Note: the PDK is modified. The flow below ran on IHP SG13G2 with a modified .lib file, in which the cells' delays, pin capacitances and power were randomly rescaled. The results are therefore not those of the original IHP SG13G2. The other PDK files (.lef, .gds, wire RC) are unchanged.

`src/rtl/arm_pipe_scoreboard.sv`:
```
// arm_pipe_scoreboard: hazard/scoreboard unit that sits beside the ID stage of the ARM pipeline.
// It tracks in-flight register writes in a DEPTH-entry shift register. Slot 0 is EXE and slot
// DEPTH-1 is the last stage before the register-file write. From these entries it drives the
// IF/ID freeze, the optional forwarding selects and a saturating stall counter.
//
// Optional feature: define ARM_PIPE_FWD_EN to enable operand forwarding. With forwarding, only
// load-use stalls remain. Without it (the default build), any in-flight write to a source stalls.
//
// Ports:
//   clk_i          rising-edge clock
//   rst_i          synchronous active-high reset
//   id_valid_i     ID holds a real instruction
//   id_src1_i      first source register (Rn)
//   id_src2_i      second source register (Rm, or Rd for STR)
//   id_two_src_i   id_src2_i is live
//   id_wb_en_i     ID instruction writes id_dest_i
//   id_mem_r_en_i  ID instruction is a load
//   id_dest_i      ID destination register
//   flush_i        branch taken in EXE; squash the ID instruction
//   hazard_o       freeze PC + IF/ID, bubble into ID/EXE
//   fwd_sel1_o     src1 source: 0 = register file, k = result of slot k-1
//   fwd_sel2_o     src2 source, same encoding
//   inflight_o     number of valid writing slots (registered)
//   stall_count_o  saturating count of hazard cycles
module arm_pipe_scoreboard #(
  parameter int unsigned REG_AW = 4,
  parameter int unsigned DEPTH  = 2,
  parameter int unsigned CNT_W  = 16
) (
  input  logic              clk_i,
  input  logic              rst_i,
  input  logic              id_valid_i,
  input  logic [REG_AW-1:0] id_src1_i,
  input  logic [REG_AW-1:0] id_src2_i,
  input  logic              id_two_src_i,
  input  logic              id_wb_en_i,
  input  logic              id_mem_r_en_i,
  input  logic [REG_AW-1:0] id_dest_i,
  input  logic              flush_i,
  output logic              hazard_o,
  output logic [3:0]        fwd_sel1_o,
  output logic [3:0]        fwd_sel2_o,
  output logic [3:0]        inflight_o,
  output logic [CNT_W-1:0]  stall_count_o
);

  typedef struct packed {
    logic              v;
    logic              wb;
    logic              ld;
    logic [REG_AW-1:0] dest;
  } entry_t;

  entry_t [DEPTH-1:0] slot_q, slot_d;
  logic   [3:0]       inflight_q, inflight_d;
  logic   [CNT_W-1:0] stall_q, stall_d;

  logic [DEPTH-1:0] match1, match2;
  logic             id_live;

  assign id_live = id_valid_i & ~flush_i;

  always_comb begin
    for (int i = 0; i < DEPTH; i++) begin
      match1[i] = slot_q[i].v & slot_q[i].wb & (slot_q[i].dest == id_src1_i);
      match2[i] = slot_q[i].v & slot_q[i].wb & id_two_src_i & (slot_q[i].dest == id_src2_i);
    end
  end

`ifdef ARM_PIPE_FWD_EN
  // Only a load sitting in EXE cannot be forwarded yet: one bubble resolves it.
  assign hazard_o = id_live & slot_q[0].ld & (match1[0] | match2[0]);

  // Scan oldest to youngest so the youngest match overwrites older ones.
  always_comb begin
    fwd_sel1_o = 4'd0;
    fwd_sel2_o = 4'd0;
    for (int i = DEPTH - 1; i >= 0; i--) begin
      if (match1[i]) fwd_sel1_o = 4'(i + 1);
      if (match2[i]) fwd_sel2_o = 4'(i + 1);
    end
    if (hazard_o) begin
      fwd_sel1_o = 4'd0;
      fwd_sel2_o = 4'd0;
    end
  end
`else
  assign hazard_o   = id_live & ((|match1) | (|match2));
  assign fwd_sel1_o = 4'd0;
  assign fwd_sel2_o = 4'd0;
`endif

  always_comb begin
    slot_d = slot_q;
    for (int i = DEPTH - 1; i >= 1; i--) begin
      slot_d[i] = slot_q[i-1];
    end
    // A stalled or squashed instruction leaves a bubble in EXE.
    slot_d[0] = '0;
    if (id_live && !hazard_o) begin
      slot_d[0].v    = 1'b1;
      slot_d[0].wb   = id_wb_en_i;
      slot_d[0].ld   = id_mem_r_en_i;
      slot_d[0].dest = id_dest_i;
    end
  end

  always_comb begin
    inflight_d = 4'd0;
    for (int i = 0; i < DEPTH; i++) begin
      inflight_d = inflight_d + {3'b000, slot_d[i].v & slot_d[i].wb};
    end
  end

  always_comb begin
    stall_d = stall_q;
    if (hazard_o && (stall_q != {CNT_W{1'b1}})) begin
      stall_d = stall_q + CNT_W'(1);
    end
  end

  always_ff @(posedge clk_i) begin
    if (rst_i) begin
      slot_q     <= '0;
      inflight_q <= 4'd0;
      stall_q    <= '0;
    end else begin
      slot_q     <= slot_d;
      inflight_q <= inflight_d;
      stall_q    <= stall_d;
    end
  end

  assign inflight_o    = inflight_q;
  assign stall_count_o = stall_q;

endmodule

```
`config.mk`:
```
export PLATFORM = ihp-sg13g2
export DESIGN_NAME = arm_pipe_scoreboard
export DESIGN_NICKNAME = d
export VERILOG_FILES = /design/src/rtl/arm_pipe_scoreboard.sv
export SDC_FILE = /design/constraint.sdc
export NUM_CORES = 1
export LEC_CHECK = 0
export BUFFER_PORTS_ARGS = -buffer_cell sg13g2_buf_2
export CAP_MARGIN = 10
export CORE_ASPECT_RATIO = 1.1
export CORE_MARGIN = 35
export CORE_UTILIZATION = 50
export DETAILED_ROUTE_END_ITERATION = 10
export LIB_FILES = /design/modified/sg13g2_stdcell_typ_1p20V_25C.lib
export PLACE_DENSITY_LB_ADDON = 0.3
export SLEW_MARGIN = 20
export SYNTH_ARGS = -nofsm -noshare
export SYNTH_HDL_FRONTEND = slang
export SYNTH_SLANG_ARGS = --single-unit
```
`constraint.sdc`:
```
create_clock -name clk_i -period 1.7 [get_ports clk_i]
set_clock_uncertainty 0.2 [all_clocks]
set_input_delay 0.34 -clock clk_i [delete_from_list [all_inputs] [get_ports clk_i]]
set_output_delay 0.34 -clock clk_i [all_outputs]
set_load 0.1 [all_outputs]
```
`ihp-sg13g2_excerpts/config.mk`:
```
# From ihp-sg13g2/config.mk (excerpt)
# A value set with ?= is a default, which the design's own settings replace.
export DONT_USE_CELLS += \
sg13g2_lgcp_1 \
sg13g2_sighold \
sg13g2_slgcp_1 \
sg13g2_dfrbp_2
export MIN_ROUTING_LAYER    ?= Metal2
export MAX_ROUTING_LAYER    ?= Metal5
```
`ihp-sg13g2_excerpts/tech.lef`:
```
# From ihp-sg13g2/lef/sg13g2_tech.lef (excerpt)
LAYER Metal1
  TYPE ROUTING ;
  DIRECTION HORIZONTAL ;
  PITCH 0.42 ;
  WIDTH 0.16 ;
END Metal1
LAYER Metal2
  TYPE ROUTING ;
  DIRECTION VERTICAL ;
  PITCH 0.48 ;
  WIDTH 0.20 ;
END Metal2
LAYER Metal3
  TYPE ROUTING ;
  DIRECTION HORIZONTAL ;
  PITCH 0.42 ;
  WIDTH 0.20 ;
END Metal3
LAYER Metal4
  TYPE ROUTING ;
  DIRECTION VERTICAL ;
  PITCH 0.48 ;
  WIDTH 0.20 ;
END Metal4
LAYER Metal5
  TYPE ROUTING ;
  DIRECTION HORIZONTAL ;
  PITCH 0.42 ;
  WIDTH 0.20 ;
END Metal5
# From ihp-sg13g2/lef/sg13g2_stdcell.lef (excerpt)
SITE CoreSite
  CLASS CORE ;
  SIZE 0.48 BY 3.78 ;
END CoreSite
```
`ihp-sg13g2_excerpts/setRC.tcl`:
```
# From ihp-sg13g2/setRC.tcl (excerpt)
# kohm/um and pF/um, for estimates until the routed wires are extracted.
set_layer_rc -layer Metal2 -resistance 2.53519E-03 -capacitance 1.69121E-04
set_layer_rc -layer Metal3 -resistance 1.54329E-03 -capacitance 1.82832E-04
set_layer_rc -layer Metal4 -resistance 6.31424E-04 -capacitance 1.66454E-04
set_layer_rc -layer Metal5 -resistance 6.84051E-04 -capacitance 8.57431E-05
set_wire_rc -signal -resistance 2.07259E-03 -capacitance 1.73072E-04
set_wire_rc -clock -resistance 2.48603E-03 -capacitance 1.44812E-04
```
`ihp-sg13g2_excerpts/modified/cells.lib`:
```
/* Modified .lib (not the original IHP SG13G2 values) */
/* An excerpt, not the whole library; the values are the modified ones that the flow read. It holds,
   for a selection of cell families, the type with the most total area after synthesis. It also
   covers part of the worst setup path after synthesis. Delay tables are given for some arcs of that
   path, cut to the rows and columns near its slews and loads. Where several tables fit an arc's
   edges, the slowest sets its delay; tables that set no delay on this path are left out. The other
   tables are samples, cut to their first index points. Everything else is left out. */
/* /design/modified/sg13g2_stdcell_typ_1p20V_25C.lib (modified) */
library (sg13g2_stdcell_typ_1p20V_25C) {
  delay_model : table_lookup;
  capacitive_load_unit (1,pf);
  leakage_power_unit : "1pW";
  time_unit : "1ns";
  voltage_unit : "1V";
  input_threshold_pct_fall : 50;
  input_threshold_pct_rise : 50;
  nom_voltage : 1.2;
  output_threshold_pct_fall : 50;
  output_threshold_pct_rise : 50;
  slew_lower_threshold_pct_fall : 20;
  slew_lower_threshold_pct_rise : 20;
  slew_upper_threshold_pct_fall : 80;
  slew_upper_threshold_pct_rise : 80;
  power_lut_template (POWER_7x7ds1) {
    variable_1 : input_transition_time;
    variable_2 : total_output_net_capacitance;
  }
  lu_table_template (TIMING_DELAY_7x7ds1) {
    variable_1 : input_net_transition;
    variable_2 : total_output_net_capacitance;
  }
  power_lut_template (passive_POWER_7x1ds1) {
    variable_1 : input_transition_time;
  }
  cell (sg13g2_a21oi_1) {
    area : 9.072;
    cell_leakage_power : 192.321;
    pin (Y) {
      direction : "output";
      function : "!((A1*A2)+B1)";
      max_capacitance : 0.3;
    }
    pin (A1) {
      direction : "input";
      capacitance : 0.00283308;
    }
    pin (A2) {
      direction : "input";
      capacitance : 0.00286652;
    }
    pin (B1) {
      direction : "input";
      capacitance : 0.00270559;
    }
  }
  cell (sg13g2_a22oi_1) {
    area : 10.8486;
    pin (Y) {
      direction : "output";
      function : "!((A1*A2)+(B1*B2))";
      max_capacitance : 0.3;
      timing () {
        related_pin : "B2";
        timing_sense : negative_unate;
        timing_type : combinational;
        when : "(A1 * !A2)";
        cell_fall (TIMING_DELAY_7x7ds1) {
          index_1 ("0.0186, 0.0966");
          index_2 ("0.001, 0.0234");
          values ( \
            "0.0314885, 0.116942", \
            "0.0544638, 0.155081" \
          );
        }
      }
    }
    pin (A1) {
      direction : "input";
      capacitance : 0.00291739;
    }
    pin (A2) {
      direction : "input";
      capacitance : 0.00290995;
    }
    pin (B1) {
      direction : "input";
      capacitance : 0.0028556;
    }
    pin (B2) {
      direction : "input";
      capacitance : 0.00283447;
    }
  }
  cell (sg13g2_and4_1) {
    area : 14.5152;
    cell_leakage_power : 364.582;
    pin (X) {
      direction : "output";
      function : "(A*B*C*D)";
      max_capacitance : 0.3;
      timing () {
        related_pin : "D";
        timing_sense : positive_unate;
        timing_type : combinational;
        cell_rise (TIMING_DELAY_7x7ds1) {
          index_1 ("0.0186, 0.0966");
          index_2 ("0.001, 0.0234");
          values ( \
            "0.125702, 0.200263", \
            "0.150857, 0.225763" \
          );
        }
      }
    }
    pin (A) {
      direction : "input";
      capacitance : 0.00277263;
    }
    pin (B) {
      direction : "input";
      capacitance : 0.00292007;
    }
    pin (C) {
      direction : "input";
      capacitance : 0.00291469;
    }
    pin (D) {
      direction : "input";
      capacitance : 0.00292401;
    }
  }
  cell (sg13g2_buf_1) {
    area : 7.2576;
    cell_leakage_power : 276.896;
    pin (X) {
      direction : "output";
      function : "A";
      max_capacitance : 0.3;
      timing () {
        related_pin : "A";
        timing_sense : positive_unate;
        timing_type : combinational;
        cell_fall (TIMING_DELAY_7x7ds1) {
          index_1 ("0.0186, 0.0966");
          index_2 ("0.001, 0.0234, 0.039, 0.0648");
          values ( \
            "0.0405777, 0.0830761, 0.109936, 0.154129", \
            "0.0658206, 0.109445, 0.136355, 0.180584" \
          );
        }
      }
    }
    pin (A) {
      direction : "input";
      capacitance : 0.00217285;
    }
  }
  cell (sg13g2_dfrbpq_1) {
    area : 48.9888;
    cell_leakage_power : 765.774;
    pin (Q) {
      direction : "output";
      function : "IQ";
      max_capacitance : 0.3;
      timing () {
        related_pin : "CLK";
        timing_sense : non_unate;
        timing_type : rising_edge;
        cell_rise (TIMING_DELAY_7x7ds1) {
          index_1 ("0.0186, 0.0966");
          index_2 ("0.001, 0.0234, 0.039");
          values ( \
            "0.115671, 0.163951, 0.196005", \
            "0.143473, 0.192179, 0.224319" \
          );
        }
      }
    }
    pin (CLK) {
      direction : "input";
      capacitance : 0.00246502;
      internal_power () {
        rise_power (passive_POWER_7x1ds1) {
          index_1 ("0.0186, 0.0966");
          values ( \
            "0.00563387, 0.00543685" \
          );
        }
      }
    }
    pin (D) {
      direction : "input";
      capacitance : 0.00126346;
    }
    pin (RESET_B) {
      direction : "input";
      capacitance : 0.00452713;
    }
    ff (IQ,IQN) {
      clear : "RESET_B'";
      clocked_on : "CLK";
      next_state : "D";
    }
  }
  cell (sg13g2_inv_1) {
    area : 5.4432;
    cell_leakage_power : 80.6441;
    pin (Y) {
      direction : "output";
      function : "!(A)";
      max_capacitance : 0.3;
      timing () {
        related_pin : "A";
        timing_sense : negative_unate;
        timing_type : combinational;
        cell_rise (TIMING_DELAY_7x7ds1) {
          index_1 ("0.0186, 0.0966, 0.174");
          index_2 ("0.001, 0.0234");
          values ( \
            "0.0226212, 0.0933866", \
            "0.0438167, 0.140117", \
            "0.0544052, 0.177133" \
          );
        }
      }
    }
    pin (A) {
      direction : "input";
      capacitance : 0.0030395;
    }
  }
  cell (sg13g2_mux2_1) {
    area : 18.144;
    cell_leakage_power : 302.997;
    pin (X) {
      direction : "output";
      function : "(!S*A0)+(S*A1)";
      max_capacitance : 0.3;
      timing () {
        related_pin : "A0";
        timing_sense : positive_unate;
        timing_type : combinational;
        cell_rise (TIMING_DELAY_7x7ds1) {
          index_1 ("0.0186, 0.0966");
          index_2 ("0.001, 0.0234, 0.039");
          values ( \
            "0.0979808, 0.185564, 0.240616", \
            "0.142025, 0.230021, 0.285192" \
          );
        }
      }
      internal_power () {
        related_pin : "S";
        rise_power (POWER_7x7ds1) {
          index_1 ("0.0186, 0.0966");
          index_2 ("0.001, 0.0234");
          values ( \
            "0.00580913, 0.00605272", \
            "0.00575068, 0.00598191" \
          );
        }
      }
    }
    pin (A0) {
      direction : "input";
      capacitance : 0.0025303;
    }
    pin (A1) {
      direction : "input";
      capacitance : 0.002625;
    }
    pin (S) {
      direction : "input";
      capacitance : 0.00459578;
    }
  }
  cell (sg13g2_nand2_1) {
    area : 7.2576;
    cell_leakage_power : 128.368;
    pin (Y) {
      direction : "output";
      function : "!(A*B)";
      max_capacitance : 0.3;
      timing () {
        related_pin : "A";
        timing_sense : negative_unate;
        timing_type : combinational;
        cell_rise (TIMING_DELAY_7x7ds1) {
          index_1 ("0.0186, 0.0966, 0.174");
          index_2 ("0.001, 0.0234, 0.039");
          values ( \
            "0.0279431, 0.106838, 0.160018", \
            "0.0537579, 0.159301, 0.214378", \
            "0.0666405, 0.200869, 0.262524" \
          );
        }
      }
    }
    pin (A) {
      direction : "input";
      capacitance : 0.00314566;
    }
    pin (B) {
      direction : "input";
      capacitance : 0.00324615;
    }
  }
  cell (sg13g2_nor2_1) {
    area : 7.2576;
    pin (Y) {
      direction : "output";
      function : "!(A+B)";
      max_capacitance : 0.3;
      timing () {
        related_pin : "B";
        timing_sense : negative_unate;
        timing_type : combinational;
        cell_rise (TIMING_DELAY_7x7ds1) {
          index_1 ("0.0186, 0.0966");
          index_2 ("0.0648, 0.108");
          values ( \
            "0.369627, 0.595539", \
            "0.402364, 0.628656" \
          );
        }
      }
    }
    pin (A) {
      direction : "input";
      capacitance : 0.0026758;
    }
    pin (B) {
      direction : "input";
      capacitance : 0.00256877;
    }
  }
  cell (sg13g2_nor2b_1) {
    area : 9.072;
    cell_leakage_power : 191.479;
    pin (Y) {
      direction : "output";
      function : "!(A+!B_N)";
      max_capacitance : 0.3;
    }
    pin (A) {
      direction : "input";
      capacitance : 0.00257266;
    }
    pin (B_N) {
      direction : "input";
      capacitance : 0.00199402;
    }
  }
  cell (sg13g2_or4_1) {
    area : 14.5152;
    cell_leakage_power : 269.317;
    pin (X) {
      direction : "output";
      function : "(A+B+C+D)";
      max_capacitance : 0.3;
      timing () {
        related_pin : "A";
        timing_sense : positive_unate;
        timing_type : combinational;
        cell_rise (TIMING_DELAY_7x7ds1) {
          index_1 ("0.0186, 0.0966");
          index_2 ("0.001, 0.0234");
          values ( \
            "0.0533645, 0.108381", \
            "0.0873977, 0.142293" \
          );
        }
      }
    }
    pin (A) {
      direction : "input";
      capacitance : 0.00271724;
    }
    pin (B) {
      direction : "input";
      capacitance : 0.00262201;
    }
    pin (C) {
      direction : "input";
      capacitance : 0.00258761;
    }
    pin (D) {
      direction : "input";
      capacitance : 0.0025014;
    }
  }
  cell (sg13g2_tiehi) {
    area : 7.2576;
    cell_leakage_power : 80.7119;
    pin (L_HI) {
      direction : "output";
      function : "1";
    }
  }
  cell (sg13g2_xnor2_1) {
    area : 14.5152;
    pin (Y) {
      direction : "output";
      function : "!(A^B)";
      max_capacitance : 0.3;
      timing () {
        related_pin : "A";
        timing_sense : positive_unate;
        timing_type : combinational;
        when : "B";
        cell_rise (TIMING_DELAY_7x7ds1) {
          index_1 ("0.0186, 0.0966");
          index_2 ("0.001, 0.0234");
          values ( \
            "0.082405, 0.15922", \
            "0.117418, 0.195346" \
          );
        }
      }
    }
    pin (A) {
      direction : "input";
      capacitance : 0.00550935;
    }
    pin (B) {
      direction : "input";
      capacitance : 0.00498654;
    }
  }
  cell (sg13g2_xor2_1) {
    area : 14.5152;
    cell_leakage_power : 395.508;
    pin (X) {
      direction : "output";
      function : "(A^B)";
      max_capacitance : 0.3;
      internal_power () {
        related_pin : "B";
        rise_power (POWER_7x7ds1) {
          index_1 ("0.0186, 0.0966");
          index_2 ("0.001, 0.0234, 0.039");
          values ( \
            "0.00445293, 0.00419055, 0.0040549", \
            "0.00401624, 0.00398145, 0.00389381" \
          );
        }
      }
    }
    pin (A) {
      direction : "input";
      capacitance : 0.00563036;
    }
    pin (B) {
      direction : "input";
      capacitance : 0.0050329;
    }
  }
}
```
# results with the modified .lib
Word-level counts from Yosys, hierarchy flattened
Index checks and enable logic that the tools add are counted.

Flip-flop bits (word level): 32. Latch bits: 0. RAM bits: 0. Memory bits (read-only): 0. Bits of input ports: 19. Output and inout bits: 29. Memories kept: 0.

Add/subtract/negate cells: 2. Multipliers: 0. Divide/modulo/power cells: 0. $lt $le $gt $ge: 0. Equality and inequality tests: 5. Shift operators: 0. Mux-type cells: 1. Bitwise logic cells: 14. Reduce and logical (&&, ||, !) cells: 6.

Operator list (number): $add A16 B1 Y16 const B (1); $eq A4 B4 Y1 (4); $ne A16 B16 Y1 const B (1); $and A1 B1 Y1 (11); $mux W7 (1); $reduce_or A2 Y1 (3); $add A1 B1 Y2 (1); $logic_and A1 B1 Y1 (2); $not A1 Y1 (2); $logic_not A1 Y1 (1); $or A1 B1 Y1 (1).

Longest topological paths before layout
Word-level depth: 11. Mapped depth: 8. Depth with buffers taken out: 6.

Worst setup path before layout
No wires, ideal clock.

Path type: input port to output port. Start point: in id_src2_i[3]. End point: out hazard_o. Data arrival time: 1490 ps. Slack: -330 ps. Stages: 7. Path buffers: 2. Path through: xnor2_1 and4_1 a22oi_1 and2_1 buf_1 buf_1 nor2_1.

Cells in the longest elaborated chain, start to end: 5. Elaborated cells on any way between the ends: 7. Classes of those cells: eq/ne: 2; bitwise: 4; reduce/logical: 1.

RTL lines: from (decl) (RTL line 34) `input logic [REG_AW-1:0] id_src2_i,`; $eq A4 B4 Y1 (RTL line 66) `match2[i] = slot_q[i].v & slot_q[i].wb & id_two_src_i & (slot_q[i].dest == id_src2_i);`; $and A1 B1 Y1 (RTL line 66); $reduce_or A2 Y1 (*) (RTL line 88) `assign hazard_o = id_live & ((|match1) | (|match2));`; $or A1 B1 Y1 (*) (RTL line 88); $and A1 B1 Y1 (*) (RTL line 88); to (decl) (RTL line 40) `output logic hazard_o,`.

Every way passes the cells marked *; elsewhere a longest branch is shown, timed or not.

Worst setup path after layout
Start point: in id_src2_i[0]. End point: out hazard_o.

Same word-level chain as after synthesis.

The excerpt's cells in the synthesized netlist
Instances and area: dfrbpq_1 (number 30, area of all instances 1469.7 µm²); mux2_1 (number 12, area of all instances 217.7 µm²); xor2_1 (number 14, area of all instances 203.2 µm²); nor2b_1 (number 18, area of all instances 163.3 µm²); buf_1 (number 17, area of all instances 123.4 µm²); nor2_1 (number 17, area of all instances 123.4 µm²); nand2_1 (number 10, area of all instances 72.6 µm²); and4_1 (number 4, area of all instances 58.1 µm²); xnor2_1 (number 3, area of all instances 43.5 µm²); a21oi_1 (number 4, area of all instances 36.3 µm²); inv_1 (number 5, area of all instances 27.2 µm²); a22oi_1 (number 2, area of all instances 21.7 µm²); or4_1 (number 1, area of all instances 14.5 µm²); tiehi (number 1, area of all instances 7.3 µm²); other types (13) (number 47, area of all instances 477.2 µm²); all cells (number 185, area of all instances 3059.0 µm²).

Slew, load and delay along the worst setup path after synthesis
No wires, ideal clock.

Path type: input port to output port. Input arrival: 0.3400 ns.

Arc by arc: xnor2_1 (pins A to Y, edge in and out rise to rise, input slew 0.0000 ns, output load 0.0030 pF, cell delay 0.0808 ns, arrival at the output 0.4208 ns); and4_1 (pins D to X, edge in and out rise to rise, input slew 0.0661 ns, output load 0.0029 pF, cell delay 0.1473 ns, arrival at the output 0.5682 ns); a22oi_1 (pins B2 to Y, edge in and out rise to fall, input slew 0.0346 ns, output load 0.0121 pF, cell delay 0.0802 ns, arrival at the output 0.6483 ns); and2_1 (pins A to X, edge in and out fall to fall, input slew 0.0916 ns, output load 0.0021 pF, cell delay 0.0816 ns, arrival at the output 0.7300 ns); buf_1 (pins A to X, edge in and out fall to fall, input slew 0.0186 ns, output load 0.0229 pF, cell delay 0.0821 ns, arrival at the output 0.8120 ns); buf_1 (pins A to X, edge in and out fall to fall, input slew 0.0603 ns, output load 0.0266 pF, cell delay 0.1028 ns, arrival at the output 0.9148 ns); nor2_1 (pins B to Y, edge in and out fall to rise, input slew 0.0691 ns, output load 0.1000 pF, cell delay 0.5751 ns, arrival at the output 1.4899 ns).

Data arrival time: 1.4899 ns. Required time: 1.1600 ns. Slack: -0.3299 ns.

# results with the modified .lib
==> run summary <==
The run finished with clean final reports. The worst-case reg-to-reg path depth is 6, and the synthesized area divided by synthesized cell count is 16.5 um2. The post-detailed-route via-to-cell ratio is 4.94, and the clock share of power is 0.346. The power share of the sequential group came out at 0.546. The width of the die came out at 145 um. The tools report the total congestion overflow after global routing as 0. Number of rows created at floorplan: 20. The worst setup path is of the primary input to primary output kind. The number of warnings printed during yosys synthesis was 1. For the total CTS buffers, the log shows 9. The share of layout cells above drive strength 1 was 0.213; the register-to-register setup slack was 0.28 ns. The count of buffers inserted at the top-level ports was 36; the filler-free cell count of the finished design was 272. The tools report the reg-to-reg endpoint as stall_count_o[10]$_SDFFE_PP0P_. The number of clock sinks was 30; the synthesized area was 3060 um2.

Yosys attributes the largest share of cell area to dfrbpq_1 (48%), mux2_1 (7.1%), xor2_1 (6.6%). The die covers 22000 um2. For the setup total negative slack, the log shows 0 ns. The worst hold path endpoint was slot_q[12]$_SDFF_PP0_.

Average detailed-routed wire length per instance: 22.1 um. The launching element type of the critical path was a primary input. The slowest stage of the critical path is the and2_1 cell. In this design, the stage delay of the slowest critical-path cell is 0.14 ns.

The congestion estimate from routability-driven global placement came to 0.512. The initial cell density of the core came out at 0.544. TritonCTS built the clock tree. The run gives 3.33 mm as the routed length on Metal2. The total number of H-tree levels is 3, and the share of the synthesized area in the top cell type is 0.480. The portion of the post-synthesis area used by sequential elements is 0.480. The total power divided by cell area was 236 nW/um2. The number of flip-flops and latches in the synthesized netlist was 30. The via count of the first global-routing pass is 1371, and the final design utilization is 0.685. The path class of the tightest hold or removal check is flop to flop.

The tools report the source-to-sink clock delay at the later pin of the worst-skew pair as 0.16 ns. For this block, the via count after detailed routing is 1343. The tools report the count of cell types in the netlist as 27. The design draws 0.908 mW. In the post-route analysis, the smallest setup slack over all paths is 0.113 ns. The synthesis-to-finish area growth was 25.9%; the worst path arrival time was 1.05 ns. For this design the top-level I/O count stands at 48. The required time at the worst-slack endpoint came out at 1.16 ns. The logs give 0.630 GHz for the maximum operating frequency and 0.656 mW for the internal portion of total power. The run gives 0 as the total of endpoints with negative setup slack in the final report.

The largest total area in the synthesized netlist belongs to dfrbpq_1. The die height works out to 152 um. In the synthesized netlist, the cells that appear most often are dfrbpq_1 (30), nor2b_1 (18), buf_1 (17), nor2_1 (17), nor3_1 (17). By instance count, the leading cell after synthesis is dfrbpq_1. The count of cells resized by post-cts repair is 0. Max-cap violations in this run came to 0. For the maximum number of pins on one net before global-route repair, the log shows 9. Most used flip-flop cell after synthesis: dfrbpq_1. The logs give 0 for the number of antenna violations at the first check in global routing and 0 for the number of max-fanout violations in the final report. The count of cells along the worst hold path was 1.

The worst register-to-register path begins at stall_count_o[1]$_SDFFE_PP0P_. For the largest buffer count on any clock path, the log shows 2. The flow inserted 0 tap cells.

After clock tree synthesis, the clock-pin slew on the worst setup and hold paths is 0.03 ns. The repair_antennas step left the layout with diodes totalling 0. The fraction of power spent switching nets is 0.277, and the measured slew at the worst slew-check pin is 0.188 ns. The run gives 0.925 as the worst slew slack as a fraction of its limit. For the overall global routing resource usage, the log shows 0.0375. The net switching power figure is 0.251 mW, and the initial detailed-routing violation count is 63. Wires add up to 6.00 mm.

For the routed length on Metal4, the log shows 21 um. The combinational share of power was 0.108. After floorplanning, the core was sized to cover 5620 um2.

Cell total after placement: 256. Setup repair after global routing left no endpoint under its margin. Root buffer cell: buf_4. The first global-routing pass estimated 9.00 mm of wire.

After layout, the minimum clock period comes to 1.59 ns. The post-CTS setup repair buffer count is 0, and the final number of hold-violating endpoints is 0. The critical path capture point type is a primary output. The tools report the HPWL after detailed placement as 5.01 mm. Along the worst path, the maximum fanout reaches 7. For this run, the post-layout net count is 286. The analysis attributes to cell leakage a power of 199 nW. Traced cell by cell, the critical path runs through buf_2 -> xor2_1 -> nor3_1 -> a22oi_1 -> and2_1 -> nor2_2 -> buf_8. Ratio of final minimum period to clock period: 0.933. The tools report the startpoint of the worst hold path as slot_d[12]$_SDFF_PP0_. The tools report the number of nets with antenna violations after detailed routing as 0. For the first-pass iteration count of the detailed router, the log shows 4. Synthesis produced a netlist whose cell count is 185. The logs give 0 for the number of slew-limit violations in the final report and 2.66 mm for the total Metal3 wirelength after detailed routing. The number of buffers inserted by hold repair at cts is 0, and the number of remaining DRC errors is 0.

The tools report the worst supply voltage drop on vdd as 1.12 mV. The post-placement setup slack was 0.0511 ns.
cell families (layout without fill, tap and decap cells):
logic type,after synthesis,count (layout),synth area share
buf+inv,22,71,0.0492
other cells,2,40,0.00475
xor+xnor,17,17,0.0807
simple gates,96,96,0.295
compound gates,6,6,0.0190
mux,12,12,0.0712
flops,30,30,0.480
power groups by stage:
stage / combinational, mW / sequential (mW) / clock, mW
2_1_floorplan: 0.0748 / 0.501 / 0
3_3_place_gp: 0.0928 / 0.499 / 0
3_5_place_dp: 0.0947 / 0.500 / 0
4_1_cts: 0.0949 / 0.495 / 0.323
5_1_grt: 0.107 / 0.496 / 0.357
6_report: 0.0981 / 0.495 / 0.314
critical path: cells and delay by family:
| kind | cells | cell delay (ns) |
|---|---|---|
| AND/OR/NAND/NOR | 3 | 0.34 |
| AO/OA/AOI/OAI | 1 | 0.11 |
| buffers and inverters | 2 | 0.14 |
| XOR/XNOR | 1 | 0.11 |
metal layers:
layer	global-route usage	up-vias	share of wire
Metal5	0	-	0
Metal4	0	0	0.0035
Metal3	0.0607	11	0.44
Metal2	0.0926	562	0.55
Metal1	-	770	-
state kept, by name (all words and copies together), names as in the netlist:
register / flops
inflight_o: 2
slot_d: 6
slot_q: 6
stall_count_o: 16
per-stage QoR:
| step | area (um2) | hold slack (ns) |
|---|---|---|
| detailed placement | 3670 | 0.0134 |
| CTS | 3850 | 0.0232 |
| global route | 3850 | 0.0389 |
| global placement | 3670 | 0.00916 |
| floorplan | 3350 | 0.00489 |
| finish | 3850 | 0.0233 |
worst max path at each step:
stage | slack [ns] | start | to | cells past startpoint
2_1_floorplan | -0.05 | id_src2_i[3] | hazard_o | 7
5_1_grt | 0.06 | id_src2_i[0] | hazard_o | 7
6_report | 0.11 | id_src2_i[0] | hazard_o | 7
3_5_place_dp | 0.05 | id_src2_i[0] | stall_count_o[12]$_SDFFE_PP0P_ | 8
4_1_cts | 0.10 | id_src2_i[1] | hazard_o | 7
3_3_place_gp | 0.06 | id_src2_i[0] | stall_count_o[12]$_SDFFE_PP0P_ | 8
cells in the final DEF, fill, tap and decap left out, types with 12 or more instances in the layout:
master / count
buf_1: 18
buf_2: 38
dfrbpq_1: 27
mux2_1: 12
nor2_1: 16
nor2b_1: 18
nor3_1: 17
tiehi: 30
xor2_1: 14
area by class of cell:
class | count | area [um2]
fill | 284 | 1770
sequential | 30 | 1480
inverter | 5 | 27.2
clock buffer | 16 | 185
multi-input combinational | 131 | 1430
tie | 40 | 290
timing repair buffer | 50 | 445
(Power assumes the default switching activity.)
